## src/rtl/perip_arbiter.sv

```systemverilog
// perip_arbiter: two-master round-robin arbiter in front of the peripheral
// decoder's single data port. Every downstream signal is registered. Read
// data is captured RD_LAT cycles after the address is driven.
// Optional macro PERIP_ARB_LOCK_EN adds m0_lock/m1_lock, which let a master
// keep ownership across back-to-back transactions (atomic read-modify-write).
module perip_arbiter #(
   parameter int                DATA_W    = 32,
   parameter int                RD_LAT    = 1,
   parameter logic [DATA_W-1:0] PARK_ADDR = '0
) (
   input  logic              clk,
   input  logic              rst,
   input  logic              m0_req,
   input  logic              m0_rw,
   input  logic [DATA_W-1:0] m0_addr,
   input  logic [DATA_W-1:0] m0_wdata,
   output logic              m0_ack,
   input  logic              m1_req,
   input  logic              m1_rw,
   input  logic [DATA_W-1:0] m1_addr,
   input  logic [DATA_W-1:0] m1_wdata,
   output logic              m1_ack,
`ifdef PERIP_ARB_LOCK_EN
   input  logic              m0_lock,
   input  logic              m1_lock,
`endif
   output logic [DATA_W-1:0] rdata,
   output logic              mem_rw,
   output logic [DATA_W-1:0] mem_addr,
   output logic [DATA_W-1:0] mem_wdata,
   input  logic [DATA_W-1:0] mem_rdata,
   output logic [1:0]        grant,
   output logic              busy
);

   typedef enum logic [1:0] {IDLE, BUSY, DONE} state_t;

   state_t            state_q, state_d;
   logic              mem_rw_q, mem_rw_d;
   logic [DATA_W-1:0] mem_addr_q, mem_addr_d;
   logic [DATA_W-1:0] mem_wdata_q, mem_wdata_d;
   logic [DATA_W-1:0] rdata_q, rdata_d;
   logic [1:0]        grant_q, grant_d;
   logic [1:0]        ack_q, ack_d;
   logic              last_q, last_d;   // 1 = m1 was served last
   logic              win_q, win_d;     // owner of the current transaction
   logic [2:0]        cnt_q, cnt_d;
`ifdef PERIP_ARB_LOCK_EN
   logic              lock_q, lock_d;
   logic              lock_own_q, lock_own_d;
`endif

   logic              ok0, ok1, pick, sel_rw;
   logic [DATA_W-1:0] sel_addr, sel_wdata;

   // Next-state and registered-output logic of the arbitration FSM
   always_comb begin
      state_d     = state_q;
      mem_rw_d    = mem_rw_q;
      mem_addr_d  = mem_addr_q;
      mem_wdata_d = mem_wdata_q;
      rdata_d     = rdata_q;
      grant_d     = grant_q;
      ack_d       = 2'b00;
      last_d      = last_q;
      win_d       = win_q;
      cnt_d       = cnt_q;
`ifdef PERIP_ARB_LOCK_EN
      lock_d      = lock_q;
      lock_own_d  = lock_own_q;
`endif
      ok0 = m0_req;
      ok1 = m1_req;
`ifdef PERIP_ARB_LOCK_EN
      // While locked, only the lock owner may be granted
      if (lock_q) begin
         ok0 = m0_req & ~lock_own_q;
         ok1 = m1_req &  lock_own_q;
      end
`endif
      // On a tie the master that was not served last wins
      pick      = (ok0 && ok1) ? ~last_q : ok1;
      sel_rw    = pick ? m1_rw    : m0_rw;
      sel_addr  = pick ? m1_addr  : m0_addr;
      sel_wdata = pick ? m1_wdata : m0_wdata;

      case (state_q)
         IDLE: begin
            if (ok0 || ok1) begin
               state_d     = BUSY;
               win_d       = pick;
               grant_d     = pick ? 2'b10 : 2'b01;
               mem_rw_d    = sel_rw;
               mem_addr_d  = sel_addr;
               mem_wdata_d = sel_rw ? sel_wdata : '0;
               cnt_d       = sel_rw ? 3'd0 : 3'(RD_LAT);
`ifdef PERIP_ARB_LOCK_EN
               if (!lock_q) last_d = pick;
`else
               last_d      = pick;
`endif
            end
         end
         BUSY: begin
            if (cnt_q == 3'd0) begin
               state_d     = DONE;
               if (!mem_rw_q) rdata_d = mem_rdata;
               mem_rw_d    = 1'b0;
               mem_addr_d  = PARK_ADDR;
               mem_wdata_d = '0;
               grant_d     = 2'b00;
               ack_d       = win_q ? 2'b10 : 2'b01;
            end else begin
               cnt_d = cnt_q - 3'd1;
            end
         end
         DONE: begin
            state_d = IDLE;
`ifdef PERIP_ARB_LOCK_EN
            lock_d     = win_q ? m1_lock : m0_lock;
            lock_own_d = win_q;
`endif
         end
         default: state_d = IDLE;
      endcase
   end

   // State and output registers with synchronous active-low reset
   always_ff @(posedge clk) begin
      if (!rst) begin
         state_q     <= IDLE;
         mem_rw_q    <= 1'b0;
         mem_addr_q  <= PARK_ADDR;
         mem_wdata_q <= '0;
         rdata_q     <= '0;
         grant_q     <= 2'b00;
         ack_q       <= 2'b00;
         last_q      <= 1'b1;
         win_q       <= 1'b0;
         cnt_q       <= 3'd0;
`ifdef PERIP_ARB_LOCK_EN
         lock_q      <= 1'b0;
         lock_own_q  <= 1'b0;
`endif
      end else begin
         state_q     <= state_d;
         mem_rw_q    <= mem_rw_d;
         mem_addr_q  <= mem_addr_d;
         mem_wdata_q <= mem_wdata_d;
         rdata_q     <= rdata_d;
         grant_q     <= grant_d;
         ack_q       <= ack_d;
         last_q      <= last_d;
         win_q       <= win_d;
         cnt_q       <= cnt_d;
`ifdef PERIP_ARB_LOCK_EN
         lock_q      <= lock_d;
         lock_own_q  <= lock_own_d;
`endif
      end
   end

   assign m0_ack    = ack_q[0];
   assign m1_ack    = ack_q[1];
   assign rdata     = rdata_q;
   assign mem_rw    = mem_rw_q;
   assign mem_addr  = mem_addr_q;
   assign mem_wdata = mem_wdata_q;
   assign grant     = grant_q;
   assign busy      = (state_q != IDLE);

endmodule
```

## config.mk

```make
export PLATFORM = ihp-sg13g2
export DESIGN_NAME = perip_arbiter
export DESIGN_NICKNAME = d
export VERILOG_FILES = /design/src/rtl/perip_arbiter.sv
export SDC_FILE = /design/constraint.sdc
export NUM_CORES = 1
export LEC_CHECK = 0
export ABC_AREA = 0
export BUFFER_PORTS_ARGS = -buffer_cell sg13g2_buf_2
export CORE_ASPECT_RATIO = 1.4
export CORE_MARGIN = 22
export CORE_UTILIZATION = 45
export DETAILED_ROUTE_END_ITERATION = 10
export GPL_TIMING_DRIVEN = 0
export PLACE_DENSITY_LB_ADDON = 0.12
export RECOVER_POWER = 25
export SYNTH_ARGS = -nofsm -noshare
export SYNTH_HDL_FRONTEND = slang
export SYNTH_SLANG_ARGS = --single-unit
```

## constraint.sdc

```tcl
create_clock -name clk -period 2.3 [get_ports clk]
set_input_delay 0.46 -clock clk [delete_from_list [all_inputs] [get_ports clk]]
set_output_delay 0.46 -clock clk [all_outputs]
set_load 0.05 [all_outputs]
```

; ---- After elaboration in Yosys (flattened, before gate mapping)
; Index checks and enable logic that the tools add are counted.
[totals]
inputBits = 166
wordCells = 54
register_bits = 108
[op_classes]
bitwise = 2
reduce_logical = 12
n_addsub = 1
muxes = 25
eq_ne = 4
[op_table]
columns = operator, n
row1 = $mux W32, 6
row2 = $pmux W32 S2, 2
row3 = $mux W2, 6
row4 = $reduce_and A3 Y1, 4
row5 = $pmux W2 S2, 2
row6 = $mux W3, 2
row7 = $ne A2 B2 Y1 const B, 3
row8 = $pmux W3 S2, 1
row9 = $mux W1, 5
row10 = $reduce_and A2 Y1, 2
row11 = $reduce_bool A2 Y1, 2
row12 = $logic_not A3 Y1, 1
row13 = $sub A3 B1 Y3 const B, 1
row14 = $eq A2 B1 Y1 const B, 1
row15 = $logic_not A2 Y1, 1
row16 = $not A1 Y1, 2
row17 = $pmux W1 S2, 1
row18 = $logic_and A1 B1 Y1, 1
row19 = $logic_or A1 B1 Y1, 1

; ---- Depth between registers and ports, before layout
; Gate-level depths: netlist of the first run.
[depth]
ltp_word = 6
mapped_depth = 9

; ---- Worst setup path after synthesis of the first run
; No wires, ideal clock.
[synth_path]
path_type = input -> register
from = input port m0_req
to = register mem_wdata_q[0] (netlist: mem_wdata[0])
path_slack_ns = 0.998
stages = 8
arrival_time_ns = 1.176
path_buffers = 3
t_required_ns = 2.173
cell_sequence = and2_1 > buf_4 > nand3b_1 > a221oi_1 > buf_8 > buf_16 > nand2_2 > o21ai_1
[synth_via]
elab_chain_cells = 6
elab_cells_between_ends = 10
[synth_rtl]
columns = item, line
row1 = start: declaration, 13  ; input logic m0_req,
row2 = $logic_and A1 B1 Y1, 82  ; pick = (ok0 && ok1) ? ~last_q : ok1;
row3 = $mux W1, 82
row4 = $mux W32 or $mux W1 (tied branches), "85, 83"
row5 = $mux W32, 95  ; mem_wdata_d = sel_rw ? sel_wdata : '0;
row6 = $mux W32, 89  ; if (ok0 || ok1) begin
row7 = $pmux W32 S2, 87  ; case (state_q)
row8 = end signal: assignment, 149  ; mem_wdata_q <= mem_wdata_d;
row9 = end: declaration, 41  ; logic [DATA_W-1:0] mem_wdata_q, mem_wdata_d;
; Several ways; a longest one is shown, not always the timed one. The select of a mux whose other input is x is not followed.
; A chain may end at the register's enable or synchronous reset.

; ---- Worst setup path after layout of the first run
[layout_path]
from = register state_q[0]
to = register rdata_q[5] (netlist: rdata[5])
[layout_via]
elab_chain_cells = 2
[layout_rtl]
columns = item, line
row1 = start: declaration, 38  ; state_t state_q, state_d;
row2 = start signal: assignment, 146  ; state_q <= state_d;
row3 = $eq A2 B1 Y1, 87
row4 = $reduce_and A3 Y1 (no source line), --
row5 = end signal: assignment, 150  ; rdata_q <= rdata_d;
row6 = end: declaration, 42  ; logic [DATA_W-1:0] rdata_q, rdata_d;
; No other way between the ends.

==> impl_metrics.env, run 1 <==
export IMPL_start_kind="flip-flop"
export IMPL_violations="fanout limit"
export IMPL_clkTransAtPathRegs_ps=30
export IMPL_finClkSkew_ps=4.478
export IMPL_grt_pass1_vias=5226
export IMPL_slew_headroom=0.8924
export IMPL_tightestPinTransition_ps=269.8
export IMPL_post_cts_resized=0
export IMPL_period_needed_ps=1725
export IMPL_ios=268
export IMPL_synth_distinct_cells=27
export IMPL_min_to="ack_q[0]"
export IMPL_cts_tree="built"
export IMPL_drt_metal2_wl_microns=13560
export IMPL_dr_wl_metal4_microns=862
export IMPL_antenna_cells=0
export IMPL_min_path_type="flip-flop to flip-flop"
export IMPL_crit_required_ps=2460
export IMPL_clk_latency_ps=290
export IMPL_areaGrowthSynthToFinish_pct=41.59
export IMPL_post_route_util=0.6457
export IMPL_end_kind="flip-flop"
export IMPL_hp_start="win_q"
export IMPL_drt_iter0_drc=191
export IMPL_hold_buffers=0
export IMPL_syn_inst=534
export IMPL_grtUsageTotal=0.09207
export IMPL_finalWeightedCongestion=0.5944
export IMPL_n_fill_cell=1156
export IMPL_synth_compound_area_frac=0.1988
export IMPL_start_util=0.4560
export IMPL_cts_path_max_buffers=2
export IMPL_vias_per_cell=5.121
export IMPL_drc=0
export IMPL_cts_setup_buffers=0
export IMPL_fmax_ghz=0.5799
export IMPL_synthMuxAreaShare=0.05845
export IMPL_dieArea_sq_mm=0.03727
export IMPL_antenna_left=0
export IMPL_drv_fanout=1
export IMPL_synth_seq_area_share=0.5327
export IMPL_cp_data_arrival_time_ps=1890
export IMPL_power_density_mw_per_mm2=391.3
export IMPL_r2r_cells=9
export IMPL_h_tree_depth=4
export IMPL_wirelength_microns=26170
export IMPL_io_buffers=267
export IMPL_grt_overflow=0
export IMPL_syn_cell_area_sq_mm=0.009934
export IMPL_wl_per_cell_microns=27.06
export IMPL_final_cell_mix="231 x buf_2, 108 x dfrbpq_1, 108 x tiehi"
export IMPL_row_count=46
export IMPL_cts_made_buffers=17
export IMPL_r2r_end="rdata[5]"
export IMPL_post_dp_hpwl_microns=22330
export IMPL_slew_violations=0
export IMPL_finalSetupViolCount=0
export IMPL_metal3WireLength_microns=11750
export IMPL_ir_worst_vdd_mv=14.29
export IMPL_grt_pass1_wl_microns=37840
export IMPL_drive_above_1_share=0.3785
export IMPL_path_max_fanout=8
export IMPL_n_tap_cell=0
export IMPL_finalSetupTns_ps=0
export IMPL_vias=4952
export IMPL_cts_root_buffer="buf_8"
export IMPL_synth_simple_area_share=0.1171
export IMPL_nets=1131
export IMPL_antenna_found_initial=0
export IMPL_hold_ws_ps=289.1
export IMPL_grt_start_max_net_pins=17
export IMPL_path_class="flip-flop to flip-flop"
export IMPL_min_period_over_period=0.7498
export IMPL_maxUsedRoutingLayer="Metal4"
export IMPL_rsz0062_at_grt="no"
export IMPL_drv_cap=0
export IMPL_finalPower_uw=5504
export IMPL_regToRegStartpoint="state_q[0]"
export IMPL_core_sq_mm=0.02178
export IMPL_drt_pass1_iter_count=4
export IMPL_yosys_area_share_xor_xnor=0
export IMPL_synth_comb_area_leader="compound AO/OA/AOI/OAI gates"
export IMPL_cts_sinks=108
export IMPL_finalHoldViolations=0
export IMPL_die_h_microns=219.8
export IMPL_p_leak_uw=0.5727
export IMPL_synth_warnings=1
export IMPL_status="complete, but fails checks"
export IMPL_die_width_microns=169.6
export IMPL_r2r_slack_ps=580
export IMPL_ys_ff_latch=108
export IMPL_syn_avg_cell_area_sq_um=18.60
export IMPL_layout_commonest_cell="buf_2"
export IMPL_hold_depth=1
-- metrics by stage --
step	worst slack, ps	std cells	cell area, sq um
2_1_floorplan	997.5	641	10710
3_3_place_gp	819.9	908	13130
3_5_place_dp	555.3	945	13400
4_1_cts	666.2	966	14170
5_1_grt	422.3	967	14070
6_report	575.4	967	14070
-- per-layer routing --
| metal | track usage | vias up |
|---|---|---|
| Metal3 | 0.1435 | 91 |
| Metal2 | 0.2351 | 2193 |
| Metal4 | 0 | 0 |
| Metal1 | - | 2668 |
| Metal5 | 0 | - |
-- cell usage after synthesis (all sizes together) --
| master | instances | area share |
|---|---|---|
| buf | 45 | 0.072 |
| mux2 | 32 | 0.058 |
| nand2b | 1 | 0.00091 |
| nand3b | 1 | 0.0013 |
| nor2b | 1 | 0.0013 |
| nand3 | 5 | 0.0046 |
| nand2 | 85 | 0.085 |
| nor3 | 7 | 0.0079 |
| a221oi | 1 | 0.0015 |
| or2 | 1 | 0.0011 |
| nand4 | 1 | 0.0011 |
| and2 | 6 | 0.0055 |
| tiehi | 1 | 0.00073 |
| dfrbpq | 108 | 0.53 |
| inv | 37 | 0.020 |
| nor2 | 10 | 0.0084 |
| o21ai | 90 | 0.082 |
| a22oi | 31 | 0.034 |
| a21oi | 71 | 0.081 |
-- worst max-delay path, stage by stage, from the launching register on --
cell,delay [ps]
dfrbpq_1,240
nor2b_1,240
nand2_1,130
buf_8,110
buf_1,160
nor2_2,200
buf_8,130
buf_1,230
nand2_2,100
a21oi_2,60
-- cell families (layout without fill, tap and decap cells) --
| kind of cell | count (synthesis) | after routing |
|---|---|---|
| compound gates | 193 | 193 |
| simple gates | 118 | 118 |
| flops | 108 | 108 |
| buf+inv | 82 | 408 |
| mux | 32 | 32 |
| other cells | 1 | 108 |
-- how the worst max path moves through the flow --
stage / end / depth (start not counted) / from
3_3_place_gp: mem_wdata[22] / 9 / m0_req
5_1_grt: rdata[5] / 9 / state_q[0]
6_report: rdata[5] / 9 / state_q[0]
4_1_cts: rdata[5] / 9 / state_q[0]
3_5_place_dp: mem_wdata[25] / 10 / m0_req
2_1_floorplan: mem_wdata[0] / 8 / m0_req
-- area by class of cell --
| cell class | instances | area, sq um | area share |
|---|---|---|---|
| sequential | 108 | 5291 | 0.3762 |
| multi-input combinational | 343 | 3712 | 0.2639 |
| timing repair buffer | 305 | 2616 | 0.1860 |
| tie | 108 | 783.8 | 0.05573 |
| clock buffer | 17 | 749.3 | 0.05328 |
| buffer | 45 | 689.5 | 0.04902 |
| inverter | 37 | 201.4 | 0.01432 |
| clock inverter | 4 | 21.77 | 0.001548 |
-- registers in the layout (all words and copies together), names as in the netlist --
register,cells
rdata,32
state_q,2
win_q,1
ack_q,2
cnt_q,3
mem_wdata,32
last_q,1
mem_addr,32
mem_rw,1
grant,2
-- report_power, final --
part	internal [uW]	total [uW]	switching, uW
Combinational	396	1100	701
Clock	1050	1570	527
Sequential	2770	2830	58.8
Total	4220	5500	1290
Note: power is estimated with default switching activity, not from simulation.
==> inputs of run 2 (changes only) <==
- clock period: 2.3 -> 1.66 ns (I/O delays scaled with it)
==> impl_metrics.env, run 2 (synthesized netlist as in run 1, its figures left out) <==
export IMPL_h_tree_depth=4
export IMPL_dieArea_sq_mm=0.03727
export IMPL_ios=268
export IMPL_cts_made_buffers=17
export IMPL_die_width_microns=169.6
export IMPL_nets=1131
export IMPL_crit_required_ps=1830
export IMPL_grtUsageTotal=0.09207
export IMPL_wl_per_cell_microns=27.05
export IMPL_grt_start_max_net_pins=17
export IMPL_grt_pass1_wl_microns=37840
export IMPL_vias=4942
export IMPL_antenna_cells=0
export IMPL_io_buffers=267
export IMPL_cts_path_max_buffers=2
export IMPL_r2r_end="mem_wdata[0]"
export IMPL_hold_buffers=0
export IMPL_post_dp_hpwl_microns=22330
export IMPL_antenna_left=0
export IMPL_grt_pass1_vias=5226
export IMPL_path_max_fanout=8
export IMPL_slew_violations=0
export IMPL_start_util=0.4560
export IMPL_cts_sinks=108
export IMPL_ir_worst_vdd_mv=19.45
export IMPL_rsz0062_at_grt="no"
export IMPL_finalWeightedCongestion=0.5944
export IMPL_n_tap_cell=0
export IMPL_clk_latency_ps=290
export IMPL_fmax_ghz=0.6650
export IMPL_wirelength_microns=26160
export IMPL_finalNonFillerCells=967
export IMPL_drv_fanout=1
export IMPL_cts_root_buffer="buf_8"
export IMPL_vias_per_cell=5.111
export IMPL_r2r_cells=10
export IMPL_areaGrowthSynthToFinish_pct=41.94
export IMPL_drt_pass1_iter_count=4
export IMPL_cp_data_arrival_time_ps=1670
export IMPL_grt_overflow=0
export IMPL_violations="fanout limit"
export IMPL_min_period_over_period=0.9058
export IMPL_r2r_slack_ps=160
export IMPL_regToRegStartpoint="state_q[0]"
export IMPL_power_density_mw_per_mm2=541.8
export IMPL_min_path_type="input pin to flip-flop"
export IMPL_critical_path_startpoint="state_q[0]"
export IMPL_worstSetupEndpoint="mem_wdata[0]"
export IMPL_final_cell_mix="233 x buf_2, 108 x dfrbpq_1, 108 x tiehi"
export IMPL_finClkSkew_ps=4.371
export IMPL_drc=0
export IMPL_drive_above_1_share=0.3847
export IMPL_slew_headroom=0.8928
export IMPL_drt_iter0_drc=216
export IMPL_core_sq_mm=0.02178
export IMPL_finalHoldViolations=0
export IMPL_period_needed_ps=1504
export IMPL_antenna_found_initial=0
export IMPL_cts_tree="built"
export IMPL_start_kind="flip-flop"
export IMPL_die_h_microns=219.8
export IMPL_row_count=46
export IMPL_finalPower_uw=7639
export IMPL_clkTransAtPathRegs_ps=30
export IMPL_dp_cells=945
export IMPL_layout_commonest_cell="buf_2"
export IMPL_finalSetupTns_ps=0
export IMPL_status="complete, but fails checks"
export IMPL_tightestPinTransition_ps=268.9
export IMPL_finalSetupViolCount=0
export IMPL_path_class="flip-flop to flip-flop"
export IMPL_p_leak_uw=0.5722
export IMPL_end_kind="flip-flop"
export IMPL_drv_cap=0
-- run 2: final cells by class --
type / instances / area, sq um
Buffer: 45 / 714.9
Clock buffer: 17 / 749.3
Clock inverter: 4 / 21.77
Fill cell: 1151 / 7684
Inverter: 37 / 201.4
Multi-Input combinational cell: 343 / 3720
Sequential cell: 108 / 5291
Tie cell: 108 / 783.8
Timing Repair Buffer: 305 / 2618
-- run 2: power by group --
group | total (uW) | switching, uW | internal (uW)
clock | 2180 | 730 | 1450
combinational | 1530 | 973 | 561
sequential | 3930 | 81.7 | 3840
total | 7640 | 1780 | 5850
-- run 2: through the flow --
step | utilization | worst slack (ps) | hold slack, ps | area, sq um
floorplan | - | 485.5 | 249.4 | 10710
global placement | 0.6029 | 307.9 | 276.2 | 13130
detailed placement | 0.6152 | 43.29 | 285.1 | 13400
CTS | 0.6506 | 26.22 | 179.8 | 14170
global route | 0.6473 | 30.77 | 173.0 | 14100
finish | 0.6473 | 156.3 | 204.4 | 14100
-- run 2: how the worst min path moves through the flow --
stage             startpoint   endpoint  slack [ps]  cells past startpoint
6_report        mem_rdata[9]   rdata[9]         200                      3
3_3_place_gp           win_q   ack_q[0]         280                      1
2_1_floorplan          win_q   ack_q[0]         250                      1
5_1_grt        mem_rdata[24]  rdata[24]         170                      3
3_5_place_dp           win_q   ack_q[0]         290                      1
4_1_cts         mem_rdata[9]   rdata[9]         180                      3
-- run 2: timing repair --
item	CTS	global route
gates resized for setup	0	4
setup buffers	0	0
endpoints found under the setup margin	0	36
endpoints found under the hold margin	0	0
-- run 2: metal layers --
layer	wire length, microns	part of all wire	GRT usage	vias to the layer above
Metal4	852	0.033	0	0
Metal1	-	-	-	2669
Metal5	0	0	0	-
Metal3	11740	0.45	0.1435	84
Metal2	13570	0.52	0.2351	2189
-- run 2: worst max-delay path, stage by stage, from the launching register on --
cell and delay [ps]:
dfrbpq_1 240, nor2b_2 190, nand2_2 90, buf_8 90, buf_2 120, and2_1 100, buf_8 90, nand2_2 80
buf_8 100, buf_1 180, o21ai_1 100
==> inputs of run 3 (changes only) <==
--- a/config.mk
+++ b/config.mk
@@ -8,4 +8,5 @@
 export ABC_AREA = 0
 export BUFFER_PORTS_ARGS = -buffer_cell sg13g2_buf_2
+export CAP_MARGIN = 10
 export CORE_ASPECT_RATIO = 1.4
 export CORE_MARGIN = 22
==> constraint.sdc (replaced) <==
create_clock -name clk -period 1.66 [get_ports clk]
set_input_delay 0.332 -clock clk [delete_from_list [all_inputs] [get_ports clk]]
set_output_delay 0.332 -clock clk [all_outputs]
set_load 0.01 [all_outputs]
==> impl_metrics.env, run 3 (synthesized netlist as in run 1, its figures left out) <==
export IMPL_final_cell_mix="232 x buf_2, 108 x dfrbpq_1, 108 x tiehi"
export IMPL_path_max_fanout=8
export IMPL_finalSetupTns_ps=0
export IMPL_die_h_microns=219.8
export IMPL_drive_above_1_share=0.3837
export IMPL_post_dp_hpwl_microns=22330
export IMPL_pwr_share_comb=0.164
export IMPL_vias_per_cell=5.103
export IMPL_intPower_uw=5848
export IMPL_layout_commonest_cell="buf_2"
export IMPL_power_density_mw_per_mm2=518.1
export IMPL_finalSetupViolCount=0
export IMPL_grt_pass1_vias=5226
export IMPL_n_tap_cell=0
export IMPL_nets=1131
export IMPL_antenna_cells=0
export IMPL_grt_pass1_wl_microns=37840
export IMPL_drt_pass1_iter_count=4
export IMPL_dieArea_sq_mm=0.03727
export IMPL_ir_worst_vdd_mv=19.02
export IMPL_min_path_type="input pin to flip-flop"
export IMPL_antenna_found_initial=0
export IMPL_start_kind="flip-flop"
export IMPL_drv_fanout=1
export IMPL_die_width_microns=169.6
export IMPL_dp_cells=945
export IMPL_grt_overflow=0
export IMPL_period_needed_ps=1504
export IMPL_vias=4935
export IMPL_sw_frac_of_total=0.1992
export IMPL_rsz0062_at_grt="no"
export IMPL_row_count=46
export IMPL_switchingPower_uw=1455
export IMPL_slowest_stage="dfrbpq_1"
export IMPL_cts_made_buffers=17
export IMPL_core_sq_mm=0.02178
export IMPL_pwr_share_seq=0.538
export IMPL_cts_root_buffer="buf_8"
export IMPL_violations="fanout limit"
export IMPL_finalWeightedCongestion=0.5944
export IMPL_cp_top_family="buffers and inverters"
export IMPL_cts_tree="built"
export IMPL_grtUsageTotal=0.09207
export IMPL_path_buf_inv=5
export IMPL_cpMostUsedCell="buf_8"
export IMPL_path_depth=10
export IMPL_path_cells="nor2b_2, nand2_2, buf_8, buf_2, and2_1, buf_8, nand2_2, buf_8, buf_1, o21ai_1"
export IMPL_drc=0
export IMPL_cts_sinks=108
export IMPL_r2r_cells=10
export IMPL_status="complete, but fails checks"
export IMPL_finClkSkew_ps=4.370
export IMPL_hold_buffers=0
export IMPL_drt_iter0_drc=218
export IMPL_p_leak_uw=0.5725
export IMPL_clk_latency_ps=290
export IMPL_finalNonFillerCells=967
export IMPL_io_buffers=267
export IMPL_hold_depth=3
export IMPL_h_tree_depth=4
export IMPL_cp_data_arrival_time_ps=1670
export IMPL_cts_path_max_buffers=2
export IMPL_finalHoldViolations=0
export IMPL_min_period_over_period=0.9058
export IMPL_fmax_ghz=0.6650
export IMPL_crit_required_ps=1830
export IMPL_wirelength_microns=26160
export IMPL_slew_headroom=0.8930
export IMPL_path_class="flip-flop to flip-flop"
export IMPL_crit_path_max_incr_delay_ps=240
export IMPL_slew_violations=0
export IMPL_start_util=0.4560
export IMPL_wl_per_cell_microns=27.05
export IMPL_p_clk_frac=0.298
export IMPL_grt_start_max_net_pins=17
export IMPL_antenna_left=0
export IMPL_end_kind="flip-flop"
export IMPL_tightestPinTransition_ps=268.2
export IMPL_drv_cap=0
export IMPL_areaGrowthSynthToFinish_pct=41.92
export IMPL_ios=268
export IMPL_clkTransAtPathRegs_ps=30
[run 3: cell types whose count changed in the layout (fill, tap and decap cells not counted)]
cell	before	now
buf_2	233	232
buf_1	95	96
[run 3: layout make-up]
type                       instances  area (sq um)
fill                            1150          7686
sequential                       108          5291
multi-input combinational        343          3720
timing repair buffer             305          2616
tie                              108         783.8
clock buffer                      17         749.3
buffer                            45         714.9
inverter                          37         201.4
clock inverter                     4         21.77
[run 3: metal layers]
| metal | wire [microns] | vias to the layer above | track usage |
|---|---|---|---|
| Metal1 | - | 2669 | - |
| Metal2 | 13630 | 2185 | 0.2351 |
| Metal3 | 11730 | 81 | 0.1435 |
| Metal4 | 801 | 0 | 0 |
| Metal5 | 0 | - | 0 |
[run 3: timing repair]
| item | 4_1_cts | 5_1_grt |
|---|---|---|
| gates resized for setup | 0 | 4 |
| endpoints found under the setup margin | 0 | 36 |
| setup buffers | 0 | 0 |
[run 3: final timing paths]
kind / start / to / slack, ps
worst min register to register: win_q / ack_q[0] / 290
worst max-delay path: state_q[0] / mem_wdata[0] / 160
worst min-delay path: mem_rdata[21] / rdata[21] / 200
worst max register to register: state_q[0] / mem_wdata[0] / 160
[run 3: power groups by stage]
stage / Sequential (uW) / Clock (uW) / Combinational, uW
after floorplan: 3990 / 0 / 647
after global placement: 3950 / 0 / 1150
after detailed placement: 3960 / 0 / 1220
after CTS: 3930 / 2230 / 1220
after global routing: 3940 / 2330 / 1310
final: 3930 / 2180 / 1200
[run 3: tightest hold or removal path, cell delays in order]
cell and delay, ps:
buf_2 60, nand2_2 30, a21oi_2 40
[run 3: through the flow]
step	setup slack (ps)	util	hold slack, ps	instance area, sq um	total power (uW)
floorplan	485.8	-	249.4	10710	4638
global placement	307.9	0.6029	276.2	13130	5103
detailed placement	43.29	0.6152	285.1	13400	5176
CTS	26.22	0.6506	179.8	14170	7380
global route	30.77	0.6472	173.0	14100	7587
finish	156.3	0.6472	204.8	14100	7304
